<file path="src/rtl/uart_sched_pkg.sv">
// Shared types and default constants for the RS485 UART transmit scheduler.
package uart_sched_pkg;

    typedef enum logic [1:0] {
        IDLE  = 2'd0,
        START = 2'd1,
        XFER  = 2'd2,
        GAP   = 2'd3
    } sched_state_e;

    typedef logic [4:0] cycle_t;

    localparam int DEF_N_REQ      = 4;
    localparam int DEF_GAP_CYCLES = 64;
    localparam int DEF_TIMEOUT    = 1024;
    localparam int DEF_CYCLE_MOD  = 20;

endpackage

</file>
<file path="src/rtl/uart_tx_scheduler_if.sv">
// Bundle between the requesters/transmitter (master side) and the scheduler (slave side).
// Handshake: rq is a level request held from grant until busy_in (transmitter dirRX) has risen
// and fallen again; busy_in is asynchronous, and rq may also drop without busy on a timeout.
interface uart_tx_scheduler_if
    import uart_sched_pkg::*;
#(
    parameter int N_REQ = DEF_N_REQ
);
    logic [N_REQ-1:0] req;
    logic             busy_in;
    logic             rq;
    logic [N_REQ-1:0] grant;
    cycle_t           cycle;
    logic             frame_done;
    logic             timeout_err;
    sched_state_e     state;

    modport master (
        output req, busy_in,
        input  rq, grant, cycle, frame_done, timeout_err, state
    );

    modport slave (
        input  req, busy_in,
        output rq, grant, cycle, frame_done, timeout_err, state
    );
endinterface

</file>
<file path="src/rtl/uart_tx_scheduler_rr_arbiter.sv">
// Combinational round-robin pick: first set request at or above ptr, wrapping past N-1.
module rr_arbiter #(
    parameter int N  = 4,
    parameter int IW = $clog2(N)
) (
    input  logic [N-1:0]  req,
    input  logic [IW-1:0] ptr,
    output logic [N-1:0]  grant,
    output logic [IW-1:0] idx,
    output logic          found
);
    always_comb begin
        int j;
        grant = '0;
        idx   = '0;
        found = 1'b0;
        j     = 0;
        for (int k = 0; k < N; k++) begin
            j = int'(ptr) + k;
            if (j >= N) j = j - N;
            if (!found && req[j]) begin
                found    = 1'b1;
                idx      = IW'(j);
                grant[j] = 1'b1;
            end
        end
    end
endmodule

</file>
<file path="src/rtl/uart_tx_scheduler.sv">
// Grants the shared RS485 frame transmitter round-robin, supervises each frame through the
// synchronised dirRX line, enforces the inter-frame gap and keeps the frame cycle number.
module uart_tx_scheduler
    import uart_sched_pkg::*;
#(
    parameter int N_REQ      = DEF_N_REQ,
    parameter int GAP_CYCLES = DEF_GAP_CYCLES,
    parameter int TIMEOUT    = DEF_TIMEOUT,
    parameter int CYCLE_MOD  = DEF_CYCLE_MOD
) (
    input logic               clk,
    input logic               reset,
    uart_tx_scheduler_if.slave bus
);
    localparam int IW = $clog2(N_REQ);
    localparam logic [IW-1:0] PTR_LAST = IW'(N_REQ - 1);
    localparam logic [15:0]   WD_LAST  = 16'(TIMEOUT - 1);
    localparam logic [15:0]   GAP_LAST = 16'(GAP_CYCLES - 1);
    localparam cycle_t        CYC_LAST = cycle_t'(CYCLE_MOD - 1);

    if (CYCLE_MOD < 1 || CYCLE_MOD > 32) begin : g_bad_cycle_mod
        $error("uart_tx_scheduler: CYCLE_MOD must lie in 1..32");
    end
    if (N_REQ < 2 || N_REQ > 8) begin : g_bad_n_req
        $error("uart_tx_scheduler: N_REQ must lie in 2..8");
    end

    sched_state_e     state_q, state_d;
    logic [IW-1:0]    ptr_q, ptr_d, pick_idx;
    logic [N_REQ-1:0] grant_q, grant_d, pick_grant;
    logic             pick_found;
    logic [15:0]      wd_q, wd_d, gap_q, gap_d;
    cycle_t           cycle_q, cycle_d;
    logic             rq_q, rq_d, done_q, done_d, tmo_q, tmo_d;
    logic             busy_m, busy_s;

    rr_arbiter #(.N(N_REQ), .IW(IW)) u_arb (
        .req   (bus.req),
        .ptr   (ptr_q),
        .grant (pick_grant),
        .idx   (pick_idx),
        .found (pick_found)
    );

    // dirRX comes from the transmitter's clock domain
    always_ff @(posedge clk or negedge reset) begin
        if (!reset) begin
            busy_m <= 1'b0;
            busy_s <= 1'b0;
        end else begin
            busy_m <= bus.busy_in;
            busy_s <= busy_m;
        end
    end

    always_ff @(posedge clk or negedge reset) begin
        if (!reset) begin
            state_q <= IDLE;
            ptr_q   <= '0;
            grant_q <= '0;
            wd_q    <= '0;
            gap_q   <= '0;
            cycle_q <= '0;
            rq_q    <= 1'b0;
            done_q  <= 1'b0;
            tmo_q   <= 1'b0;
        end else begin
            state_q <= state_d;
            ptr_q   <= ptr_d;
            grant_q <= grant_d;
            wd_q    <= wd_d;
            gap_q   <= gap_d;
            cycle_q <= cycle_d;
            rq_q    <= rq_d;
            done_q  <= done_d;
            tmo_q   <= tmo_d;
        end
    end

    always_comb begin
        state_d = state_q;
        ptr_d   = ptr_q;
        grant_d = grant_q;
        wd_d    = wd_q;
        gap_d   = gap_q;
        cycle_d = cycle_q;
        rq_d    = rq_q;
        done_d  = 1'b0;
        tmo_d   = 1'b0;
        case (state_q)
            IDLE: begin
                if (pick_found) begin
                    grant_d = pick_grant;
                    ptr_d   = (pick_idx == PTR_LAST) ? '0 : pick_idx + IW'(1);
                    rq_d    = 1'b1;
                    wd_d    = '0;
                    state_d = START;
                end
            end
            START: begin
                wd_d = wd_q + 16'd1;
                // an acknowledge arriving on the last watchdog clock still wins
                if (busy_s) begin
                    state_d = XFER;
                end else if (wd_q == WD_LAST) begin
                    rq_d    = 1'b0;
                    grant_d = '0;
                    tmo_d   = 1'b1;
                    gap_d   = '0;
                    state_d = GAP;
                end
            end
            XFER: begin
                if (!busy_s) begin
                    rq_d    = 1'b0;
                    grant_d = '0;
                    done_d  = 1'b1;
                    gap_d   = '0;
                    cycle_d = (cycle_q == CYC_LAST) ? '0 : cycle_q + cycle_t'(1);
                    state_d = GAP;
                end
            end
            GAP: begin
                gap_d = gap_q + 16'd1;
                if (gap_q == GAP_LAST) state_d = IDLE;
            end
            default: state_d = IDLE;
        endcase
    end

    assign bus.rq          = rq_q;
    assign bus.grant       = grant_q;
    assign bus.cycle       = cycle_q;
    assign bus.frame_done  = done_q;
    assign bus.timeout_err = tmo_q;
    assign bus.state       = state_q;
endmodule

</file>
<file path="src/flat_wrapper.sv">
// flat-port wrapper written by rule: the top's interface ports become plain ports
module uart_tx_scheduler_flat import uart_sched_pkg::*;
#(
    parameter int N_REQ      = DEF_N_REQ,
    parameter int GAP_CYCLES = DEF_GAP_CYCLES,
    parameter int TIMEOUT    = DEF_TIMEOUT,
    parameter int CYCLE_MOD  = DEF_CYCLE_MOD
)
  (clk, reset, bus_req, bus_busy_in, bus_rq, bus_grant, bus_cycle, bus_frame_done, bus_timeout_err, bus_state);
  uart_tx_scheduler_if #(.N_REQ(N_REQ)) bus_i ();
  input logic clk;
  input logic reset;
  input wire logic [$bits(bus_i.req)-1:0] bus_req;
  input wire logic [$bits(bus_i.busy_in)-1:0] bus_busy_in;
  output wire logic [$bits(bus_i.rq)-1:0] bus_rq;
  output wire logic [$bits(bus_i.grant)-1:0] bus_grant;
  output wire logic [$bits(bus_i.cycle)-1:0] bus_cycle;
  output wire logic [$bits(bus_i.frame_done)-1:0] bus_frame_done;
  output wire logic [$bits(bus_i.timeout_err)-1:0] bus_timeout_err;
  output wire logic [$bits(bus_i.state)-1:0] bus_state;
  assign bus_i.req = bus_req;
  assign bus_i.busy_in = bus_busy_in;
  assign bus_rq = bus_i.rq;
  assign bus_grant = bus_i.grant;
  assign bus_cycle = bus_i.cycle;
  assign bus_frame_done = bus_i.frame_done;
  assign bus_timeout_err = bus_i.timeout_err;
  assign bus_state = bus_i.state;
  uart_tx_scheduler #(.N_REQ(N_REQ), .GAP_CYCLES(GAP_CYCLES), .TIMEOUT(TIMEOUT), .CYCLE_MOD(CYCLE_MOD)) u_core (.clk(clk), .reset(reset), .bus(bus_i));
endmodule
</file>
<file path="config.mk">
export PLATFORM = asap7
export DESIGN_NAME = uart_tx_scheduler_flat
export DESIGN_NICKNAME = d
export VERILOG_FILES = /design/src/rtl/uart_sched_pkg.sv /design/src/rtl/uart_tx_scheduler_if.sv /design/src/rtl/uart_tx_scheduler_rr_arbiter.sv /design/src/rtl/uart_tx_scheduler.sv /design/src/flat_wrapper.sv
export SDC_FILE = /design/constraint.sdc
export NUM_CORES = 1
export LEC_CHECK = 0
export ABC_AREA = 1
export ABC_CLOCK_PERIOD_IN_PS = 290
export BUFFER_PORTS_ARGS = -buffer_cell BUFx2_ASAP7_75t_R
export CAP_MARGIN = 20
export CORE_MARGIN = 1.5
export CORE_UTILIZATION = 55
export CORNER = TC
export DETAILED_ROUTE_END_ITERATION = 12
export MAX_ROUTING_LAYER = M5
export PLACE_DENSITY_LB_ADDON = 0.12
export SYNTH_ARGS = -nofsm -noshare
export SYNTH_HDL_FRONTEND = slang
export SYNTH_SLANG_ARGS = --single-unit
</file>
<file path="constraint.sdc">
# times in ps, capacitances in fF
create_clock -name clk -period 290 [get_ports clk]
set_input_delay 58 -clock clk [delete_from_list [all_inputs] [get_ports clk]]
set_output_delay 58 -clock clk [all_outputs]
set_load 0.5 [all_outputs]
</file>
; Word level (Yosys, flattened, before mapping)
; Index checks and enable logic that the tools add are counted.
[word_totals]
register_bits = 50
inputBits = 7
output_inout_bits = 14
wordCells = 136
[classes]
addsub = 11
order_cmp = 12
n_eq_ne = 13
muxes = 65
n_bitwise = 4
n_reduce_logical = 20
[op_table]
columns = operator, count
row1 = $ge 32x1->1 const B, 4
row2 = $lt 32x4->1 const B, 4
row3 = $mux 32, 4
row4 = $mux 16, 4
row5 = $pmux 16 s3, 1
row6 = $add 16x1->16 const B, 2
row7 = $mux 4, 8
row8 = $pmux 16 s2, 1
row9 = $mux 1, 25
row10 = $mux 2, 10
row11 = $eq 16x10->1 const B, 1
row12 = $eq 16x6->1 const B, 1
row13 = $or 4x4->4, 3
row14 = $pmux 4 s3, 1
row15 = $sub 3x3->4 const B, 3
row16 = $ge 3x3->1 const B, 3
row17 = $bmux 1 s2, 4
row18 = $demux 1 s2, 4
row19 = $pmux 2 s4, 1
row20 = $reduce_and 4->1, 2
row21 = $logic_and 1x1->1, 7
row22 = $add 2x2->3 const B, 2
row23 = $eq 2x2->1 const B, 3
row24 = $ne 2x1->1 const B, 3
row25 = other kinds (18), 24

; Depth between registers and ports, before layout
; Gate-level depths: netlist (run 1).
[logic_depth]
ltp_word = 17
depth_mapped = 12
depth_no_buf = 11

; Hierarchy
; Synthesis (run 1) repeated with hierarchy kept, for this count alone.
[hier_totals]
cells_unflattened = 407
hier_area_um2 = 54.179
[modules_own_cells]
columns = module, n_inst, cells_each, area_each_um2, seq_area_each_um2
row1 = uart_tx_scheduler, 1, 330, 45.606, 18.954
row2 = rr_arbiter, 1, 77, 8.573, 0.000

; Worst setup path after synthesis (run 1)
; OpenSTA, ideal clock, no wires.
[synth_timing]
kind = reg2reg
startpoint = register u_core.wd_q[0]
endpoint = register u_core.grant_q[1] (netlist: u_core.bus.grant[1])
setup_ps = 26.9
arrival_ps = 275.6
required_time_ps = 263.1
setup_slack_ps = -12.5
stages_incl_launch_ff = 10
path_buffers = 0
synth_period_minus_slack_ps = 302.5
cell_sequence = DFFASRHQNx1 NOR2x2 AND3x1 NAND2x2 NOR2x1 NAND2x1 NAND2x1 NAND2x1 NOR2x1 OAI21x1
[synth_between]
elab_chain_cells = 3
[synth_rtl]
columns = item, line_no
row1 = from (decl), uart_tx_scheduler.sv:32  ; logic [15:0] wd_q, wd_d, gap_q, gap_d;
row2 = from (signal assigned), uart_tx_scheduler.sv:71  ; wd_q <= wd_d;
row3 = $eq 16x10->1, uart_tx_scheduler.sv:105  ; end else if (wd_q == WD_LAST) begin
row4 = $ne 2x1->1 (no line), --
row5 = $reduce_and 5->1 (no line), --
row6 = to (signal assigned), uart_tx_scheduler.sv:70  ; grant_q <= grant_d;
row7 = to (decl), uart_tx_scheduler.sv:30  ; logic [N_REQ-1:0] grant_q, grant_d, pick_grant;
; Every way passes these cells.
; A chain may end at the register's enable or synchronous reset.

; Final worst setup path (run 1)
[layout_timing]
startpoint = register u_core.ptr_q[0]
endpoint = register u_core.ptr_q[1]
[layout_between]
elab_chain_cells = 17
word_cells_on_any_way = 45
cone_classes = add/sub: 8 / order compare: 4 / eq/ne: 1 / mux: 25 / reduce/logical: 7
[layout_rtl]
columns = item, line_no
row1 = from (decl), uart_tx_scheduler.sv:29  ; logic [IW-1:0] ptr_q, ptr_d, pick_idx;
row2 = from (signal assigned), uart_tx_scheduler.sv:69  ; ptr_q <= ptr_d;
row3 = branches (longest 17 deep; another with $sub 3x3->4), --
; Parallel ways; which one is timed is not known. The select of a mux whose other input is x is not followed.

==> run metrics, run 1 <==
status=complete, but fails checks; violations in the final reports=negative setup slack; Worst setup SP type=register; Worst-Skew Late Latency=61 ps; crit path cell chain=BUFx6f, BUFx6f, NAND2x2, NAND2x1, NAND2x1, AOI21x1, INVx2, NOR2x2, NOR2x2, OAI21x1, NAND2x2; drt wl/cell=1.49 µm; setup ws final=-5.90 ps; die area=153 µm²; R2R depth=11; vias=3299; sequential share of the synthesized area=39.4%; RePlAce Congestion=0.569; die height=12.4 µm; Hold Path Class=in -> async; first-pass GRT wire length=1390 µm; Initial DRC Count=61; RSZ-0062 raised after global routing=yes; Worst EP arrival=340 ps; GR Overflow Total=0; drt drc=0; IO Count=21; Reg2Reg Launch Point=u_core.ptr_q[0]; Req. time, crit path=334 ps; max-cap violations=0; vias in the first global route=3144; flop2flop setup slack=-6 ps; Final period util=102%; clock slew at reported path FFs=54 ps; Vias per Instance=6.06; core area=85.8 µm²; Clock Sinks=50; Worst setup startpoint=u_core.ptr_q[0]; CTS buffer count=5; Starting Density=56.2%; Crit. End Element=register; commonest cells after routing, fill and taps aside=INVx1, DFFASRHQNx1, TIEHIx1; Synth Warn #=1; Root Driver=BUFx2; Antenna Cells=0; Worst R2R End=u_core.ptr_q[1]; Area after DPL=56.3 µm²; Synth cell types=29; Total GRT Usage=8.90%; final setup vio count=12; post-route cell area=58.6 µm²; Slew HR=61.2%; P&R area growth vs syn=21.6%; Fin Hold WS=15.7 ps; CP max-delay cell=DFFASRHQNx1; Worst path max stage delay=70 ps; proportion of layout cells with a drive suffix above 1=29.2%; placed cells=524; dpl hpwl=642 µm; LEAKAGE=0.0445 µW; post-synthesis cell count=359; worst-path fanout max=9; Fmax achieved=3380 MHz; Final Hold Viols=0; number of placement rows=34; Avg Cell Area, Syn=0.134 µm²; Slew Viols, Final=0; Cell Pwr Density=16400 nW/µm²; largest net degree at the start of global routing=27; CP Capture Point=u_core.ptr_q[1]; Port-buffer cells=20; Mapped Area=48.2 µm²; final WL=811 µm; final net count=482; Die Span X=12.4 µm; Slew @ Worst Pin=124 ps; commonest non-fill, non-tap cell in the layout=INVx1; Fill cells=474; CTS tree=done; Worst Skew=7.95 ps; TritonRoute pass-1 iters=4; post-route insts no fill=544; Critical Setup Path Class=reg -> reg; minimum clock period=296 ps; clk buf depth=2; Synth Register Bits=50; CTS HTree Levels=2; Peak VDD IR=4380 µV; Final ANT Viol Nets=0
==> layout make-up <==
cell class	instances	area [µm²]	area share [%]
Tie cell	50	2.19	3.73
Clock inverter	3	0.496	0.846
Multi-Input combinational cell	240	25.8	44.0
Clock buffer	5	0.365	0.622
Tap cell	68	1.98	3.39
Inverter	57	2.64	4.51
Sequential cell	50	19.0	32.4
Timing Repair Buffer	71	6.17	10.5
==> sequential cells by signal, summed over array words and instances, names as in the netlist <==
name	count
u_core.bus.rq	1
u_core.bus.cycle	5
u_core.bus.frame_done	1
u_core.busy_m	1
u_core.bus.grant	4
u_core.gap_q	16
u_core.ptr_q	2
u_core.bus.timeout_err	1
u_core.wd_q	16
u_core.bus.state	2
u_core.busy_s	1
==> how the worst min path moves through the flow <==
stage | endpoint | slack [ps] | start | cells past startpoint
after floorplan | u_core.bus.cycle[0] | 37 | reset | 0
final | u_core.gap_q[3] | 16 | reset | 2
after global placement | u_core.busy_s | 47 | u_core.busy_m | 1
after global routing | u_core.gap_q[3] | 16 | reset | 2
after CTS | u_core.busy_m | 3 | bus_busy_in | 2
after detailed placement | u_core.busy_s | 47 | u_core.busy_m | 1
==> logic make-up (layout without fill, tap and decap cells) <==
kind of cell	count (synthesis)	after routing	synth area share [%]
flops	50	50	39.4
xor+xnor	19	19	6.36
buf+inv	68	136	7.69
other cells	1	50	0.0908
simple gates	143	143	27.6
compound gates	78	78	18.9
==> critical path, delay by kind of cell (launching register included) <==
kind	cells	cell delay [ps]
buffers and inverters	3	63
flip-flops	1	70
AND/OR/NAND/NOR	6	103
AO/OA/AOI/OAI	2	42
==> power by group <==
| group | leakage (µW) | switching [µW] | internal [µW] | total, µW |
|---|---|---|---|---|
| sequential | 0.00763 | 42.8 | 225 | 268 |
| clock | 0.000688 | 73.9 | 24.1 | 98.0 |
| combinational | 0.0361 | 331 | 263 | 595 |
==> timing repair <==
action / 4_1_cts / 5_1_grt
gates cloned: 1 / 0
setup buffers: 3 / 5
endpoints found under the hold margin: 1 / 2
pin swaps: 2 / 1
resized for setup: 7 / 3
setup endpoints to repair: 23 / 28
hold buffers: 1 / 2
==> synthesized netlist by cell type (all sizes together) <==
master	count	area, µm²
OR3	12	1.05
AND4	6	0.612
OAI22	18	2.62
XOR2	15	2.42
NOR2	39	3.59
NAND3	4	0.642
AO21	17	1.49
NAND2	47	4.29
BUF	11	1.08
AND2	20	1.75
OR5	1	0.117
AOI22	1	0.146
OA21	4	0.408
DFFASRHQN	50	19.0
XNOR2	4	0.642
AND3	12	1.05
AOI21	10	1.17
TIEHI	1	0.0437
OAI21	28	3.27
INV	57	2.62
OR4	2	0.204
==> through the flow <==
step	utilization, %	power, µW	worst slack, ps	setup TNS, ps
after global placement	65.7	827	-1.36	-2.22
after global routing	68.3	1000	-20.2	-344
after floorplan	-	698	-3.15	-6.08
after detailed placement	65.7	835	-6.40	-51.6
final	68.3	961	-5.90	-26.5
after CTS	67.5	947	-8.50	-61.9
==> routing by layer <==
metal  vias to the layer above  track usage (%)  wire length (µm)
M1                        1331                -                 -
M2                        1818             15.9               316
M3                         137             14.4               419
M4                          13             1.53                62
M5                           0             1.19                12
M6                           0                -                 0
M7                           -                -                 0
Note: power is estimated with default switching activity, not from simulation.
==> run 2, diff against run 1 <==
--- a/config.mk
+++ b/config.mk
@@ -6,11 +6,11 @@
 export NUM_CORES = 1
 export LEC_CHECK = 0
 export ABC_AREA = 1
-export ABC_CLOCK_PERIOD_IN_PS = 290
+export ABC_CLOCK_PERIOD_IN_PS = 304
 export BUFFER_PORTS_ARGS = -buffer_cell BUFx2_ASAP7_75t_R
 export CAP_MARGIN = 20
 export CORE_MARGIN = 1.5
-export CORE_UTILIZATION = 55
+export CORE_UTILIZATION = 61
 export CORNER = TC
 export DETAILED_ROUTE_END_ITERATION = 12
 export MAX_ROUTING_LAYER = M5
==> constraint.sdc (replaced) <==
# times in ps, capacitances in fF
create_clock -name clk -period 304 [get_ports clk]
set_input_delay 60.8 -clock clk [delete_from_list [all_inputs] [get_ports clk]]
set_output_delay 60.8 -clock clk [all_outputs]
set_load 0.5 [all_outputs]
==> run metrics, run 2 (synthesized netlist as in run 1, its figures left out) <==
vias in the first global route=3086 (-1.8%); Fmax achieved=3330 MHz (-1.3%); Peak VDD IR=4590 µV (+4.7%); Initial DRC Count=96 (+57%); commonest non-fill, non-tap cell in the layout=INVx1; final WL=777 µm (-4.2%); TritonRoute pass-1 iters=3 (-1); worst-path fanout max=8 (-1); Final Hold Viols=0 (unchanged); Crit. End Element=register; IO Count=21 (unchanged); largest net degree at the start of global routing=51 (+89%); Req. time, crit path=349 ps (+15 ps); Slew HR=30.3% (-31 points); die height=11.9 µm (-3.8%); CP max-delay cell=DFFASRHQNx1; Hold Path Class=in -> reg; clk buf depth=2 (unchanged); Clock Sinks=50 (unchanged); Starting Density=62.9% (+6.8 points); Worst setup SP type=register; Final period util=98.7% (-3.4 points); CTS tree=done; commonest cells after routing, fill and taps aside=INVx1, DFFASRHQNx1, TIEHIx1; buffers and inverters on the worst path=2 (-1); Worst EP arrival=345 ps (+5 ps); Root Driver=BUFx2; Slew @ Worst Pin=223 ps (+98.9 ps); Final ANT Viol Nets=0 (unchanged); first-pass GRT wire length=1330 µm (-4.2%); Total GRT Usage=9.31% (+0.41 points); clock slew at reported path FFs=51 ps (-3 ps); GR Overflow Total=0 (unchanged); CTS buffer count=5 (unchanged); RSZ-0062 raised after global routing=yes; proportion of layout cells with a drive suffix above 1=25.1% (-4.1 points); Worst Skew=7.33 ps (-0.614 ps); die area=141 µm² (-7.5%); drt wl/cell=1.50 µm (+0.42%); minimum clock period=300 ps (+4.04 ps); status=finished, final reports clean; Slew Viols, Final=0 (unchanged); Area after DPL=54.6 µm² (-3.0%); dpl hpwl=594 µm (-7.4%); Worst-Skew Late Latency=60 ps (about the same); Port-buffer cells=20 (unchanged); placed cells=502 (-4.2%); RePlAce Congestion=0.575 (+1.0%); post-route insts no fill=519 (-4.6%); post-route cell area=56.1 µm² (-4.1%); crit path cell chain=BUFx2, XNOR2x2, OAI21x1, AOI21x1, INVx2, NOR2x2, NOR2x2, NOR2x1, AOI21x1, NAND2x2; max-cap violations=0 (unchanged); final setup vio count=0 (-12); Antenna Cells=0 (unchanged); CTS HTree Levels=2 (unchanged); core area=76.5 µm² (-11%); vias=3232 (-2.0%); P&R area growth vs syn=16.6%; LEAKAGE=0.0412 µW (-7.5%); Vias per Instance=6.23 (+2.7%); number of placement rows=32 (-5.9%); drt drc=0 (unchanged); Die Span X=11.9 µm (-3.8%); CP top delay family=simple AND/OR/NAND/NOR gates; Worst path max stage delay=74 ps (+5 ps); final net count=461 (-4.4%); Critical Setup Path Class=reg -> reg; Cell Pwr Density=15500 nW/µm² (-5.2%)
## run 2: stage by stage
step	hold slack, ps	worst slack [ps]	TNS [ps]	utilization (%)	total power [µW]
finish	7.54	4.06	0	73.4	873
global route	3.22	-8.47	-61.3	73.4	909
CTS	7.72	2.18	0	72.7	859
detailed placement	48.7	-3.13	-8.93	71.4	769
global placement	46.8	3.91	0	71.4	762
floorplan	39.6	1.51	0	-	662
## run 2: final timing paths
path	startpoint	to	slack (ps)	cells after the start
max	u_core.ptr_q[0]	u_core.ptr_q[1]	4	10
min in group asynchronous	reset	u_core.gap_q[2]	35	1
min	bus_busy_in	u_core.busy_m	8	2
max reg2reg	u_core.ptr_q[0]	u_core.ptr_q[1]	4	10
min reg2reg	u_core.busy_m	u_core.busy_s	47	1
max in group asynchronous	reset	u_core.wd_q[4]	217	1
## run 2: area by class of cell
| class | count | area (µm²) |
|---|---|---|
| tie | 50 | 2.19 |
| fill | 443 | 20.4 |
| clock inverter | 3 | 0.248 |
| inverter | 57 | 2.65 |
| clock buffer | 5 | 0.365 |
| tap | 64 | 1.87 |
| sequential | 50 | 19.0 |
| multi-input combinational | 240 | 25.5 |
| timing repair buffer | 50 | 4.34 |
## run 2: repair_timing
action / 4_1_cts / 5_1_grt
setup buffers: 3 / 4
gates cloned: 0 / 1
resized for setup: 3 / 3
hold endpoints to repair: 1 / 0
endpoints found under the setup margin: 18 / 20
pin swaps: 1 / 2
hold buffers: 1 / 0
## run 2: metal layers
layer	track usage, %	share of wire, %	vias up	routed length (µm)
M1	-	-	1289	-
M2	16.6	40	1808	311
M4	1.73	6.8	12	53
M6	-	0	0	0
M3	14.9	51	123	398
M7	-	0	-	0
M5	1.39	1.8	0	14
## run 2: where the power goes
group          internal, µW  switching (µW)  leakage [µW]  total (µW)
combinational           223             301        0.0329         524
clock                  21.7            66.1      0.000622        87.8
sequential              215            45.6       0.00763         261
total                   460             412        0.0412         873
==> run 3, diff against run 2 <==
--- a/config.mk
+++ b/config.mk
@@ -15,6 +15,8 @@
 export DETAILED_ROUTE_END_ITERATION = 12
 export MAX_ROUTING_LAYER = M5
 export PLACE_DENSITY_LB_ADDON = 0.12
+export RECOVER_POWER = 25
+export SETUP_SLACK_MARGIN = 50.0
 export SYNTH_ARGS = -nofsm -noshare
 export SYNTH_HDL_FRONTEND = slang
 export SYNTH_SLANG_ARGS = --single-unit
==> run metrics, run 3 (synthesized netlist as in run 1, its figures left out) <==
status=finished, final reports clean; post-route cell area=59.6 µm² (+6.1%); proportion of layout cells with a drive suffix above 1=31.7% (+6.7 points); largest net degree at the start of global routing=51 (unchanged); max-cap violations=0 (unchanged); Clock Sinks=50 (unchanged); die area=141 µm² (unchanged); Worst setup SP type=register; TritonRoute pass-1 iters=4 (+1); Initial DRC Count=79 (-18%); most numerous cell on the critical path=NAND2x1; R2R depth=9 (-1); Crit. End Element=register; final setup vio count=0 (unchanged); RePlAce Congestion=0.578 (+0.56%); GR Overflow Total=0 (unchanged); Worst setup startpoint=u_core.ptr_q[0]; Final period util=99.1% (+0.43 points); drt wl/cell=1.51 µm (+1.2%); Fmax achieved=3320 MHz (-0.43%); Peak VDD IR=5070 µV (+11%); Worst path max stage delay=72 ps (-2 ps); final net count=488 (+5.9%); Hold Path Class=in -> reg; Area after DPL=54.8 µm² (+0.37%); LEAKAGE=0.0472 µW (+15%); setup tns final=0 ps (unchanged); clk buf depth=2 (unchanged); Worst R2R End=u_core.bus.grant[2]; CTS tree=done; Starting Density=62.9% (unchanged); Slew @ Worst Pin=224 ps (+0.398 ps); Final Hold Viols=0 (unchanged); core area=76.5 µm² (unchanged); CP top delay family=simple AND/OR/NAND/NOR gates; CP Capture Point=u_core.bus.grant[2]; CTS buffer count=5 (unchanged); Layout Utilization=77.9% (+4.5 points); Critical Setup Path Class=reg -> reg; crit path cell chain=BUFx6f, XOR2x1, OAI21x1, NAND2x1, AND2x2, NAND2x1, NAND2x1, OAI21x1, NAND2x1; Final ANT Viol Nets=0 (unchanged); Port-buffer cells=20 (unchanged); Root Driver=BUFx2; die height=11.9 µm (unchanged); Total GRT Usage=9.77% (+0.46 points); number of placement rows=32 (unchanged); Slew Viols, Final=0 (unchanged); Req. time, crit path=344 ps (-6 ps); clock slew at reported path FFs=45 ps (-5 ps); IO Count=21 (unchanged); Die Span X=11.9 µm (unchanged); flop2flop setup slack=3 ps (about the same); Cell Pwr Density=15600 nW/µm² (+0.56%); first-pass GRT wire length=1410 µm (+6.0%); vias in the first global route=3231 (+4.7%); drt drc=0 (unchanged); Reg2Reg Launch Point=u_core.ptr_q[0]; commonest cells after routing, fill and taps aside=INVx1, DFFASRHQNx1, TIEHIx1; Slew HR=30.1% (-0.12 points); dpl hpwl=589 µm (-0.86%); final WL=827 µm (+6.4%); Worst-Skew Late Latency=58 ps (-2 ps); Vias per Instance=6.17 (-0.89%); CTS HTree Levels=2 (unchanged); buffers and inverters on the worst path=1 (-1); CP max-delay cell=DFFASRHQNx1; vias=3370 (+4.3%); critical path depth=9 (-1); P&R area growth vs syn=23.7%; worst-path fanout max=6 (-2); Worst Skew=7.09 ps (-0.243 ps); RSZ-0062 raised after global routing=yes; Antenna Cells=0 (unchanged); minimum clock period=301 ps (+1.30 ps); Worst EP arrival=341 ps (-5 ps)
[run 3: changes by cell type in the layout (fill, tap and decap cells not counted), sizes merged]
cell	previous run	this run
INV	60	58
BUF	55	84
[run 3: routing by layer]
metal,vias to the layer above,routed length [µm],global-route usage (%)
M1,1344,-,-
M5,0,14,1.27
M2,1851,304,16.6
M4,21,74,2.13
M7,-,0,-
M6,0,0,-
M3,154,434,16.3
[run 3: worst min-delay path by stage]
stage | from | to | depth (start not counted)
floorplan | reset | u_core.bus.cycle[0] | 0
global placement | u_core.busy_m | u_core.busy_s | 1
CTS | bus_busy_in | u_core.busy_m | 2
finish | bus_busy_in | u_core.busy_m | 2
detailed placement | u_core.busy_m | u_core.busy_s | 1
global route | bus_busy_in | u_core.busy_m | 2
[run 3: where the power goes]
part           leakage, µW  total, µW  switching (µW)  internal, µW
registers          0.00763        252            36.9           215
clock network     0.000844       97.6            61.6          36.0
logic               0.0387        582             327           255
total               0.0472        931             425           506
[run 3: what timing repair did]
item                                    4_1_cts  5_1_grt
pin swaps                                    19       11
hold buffers                                  1        0
setup buffers                                25        8
gates resized for setup                      12        6
hold endpoints to repair                      1        0
endpoints found under the setup margin       43       41
cloned                                        2        1
[run 3: layout make-up]
type	count	area, µm²
timing repair buffer	77	6.69
tie	50	2.19
tap	64	1.87
fill	378	16.9
inverter	57	2.68
multi-input combinational	240	26.5
clock inverter	1	0.102
sequential	50	19.0
clock buffer	7	0.642
[run 3: through the flow]
step	setup slack, ps	cells	total power [µW]	hold WS, ps
finish	2.76	546	931	11.8
CTS	6.85	537	915	9.32
detailed placement	1.74	501	764	46.9
global route	-7.02	546	970	7.17
global placement	5.45	501	759	46.7
floorplan	10.9	408	668	39.6
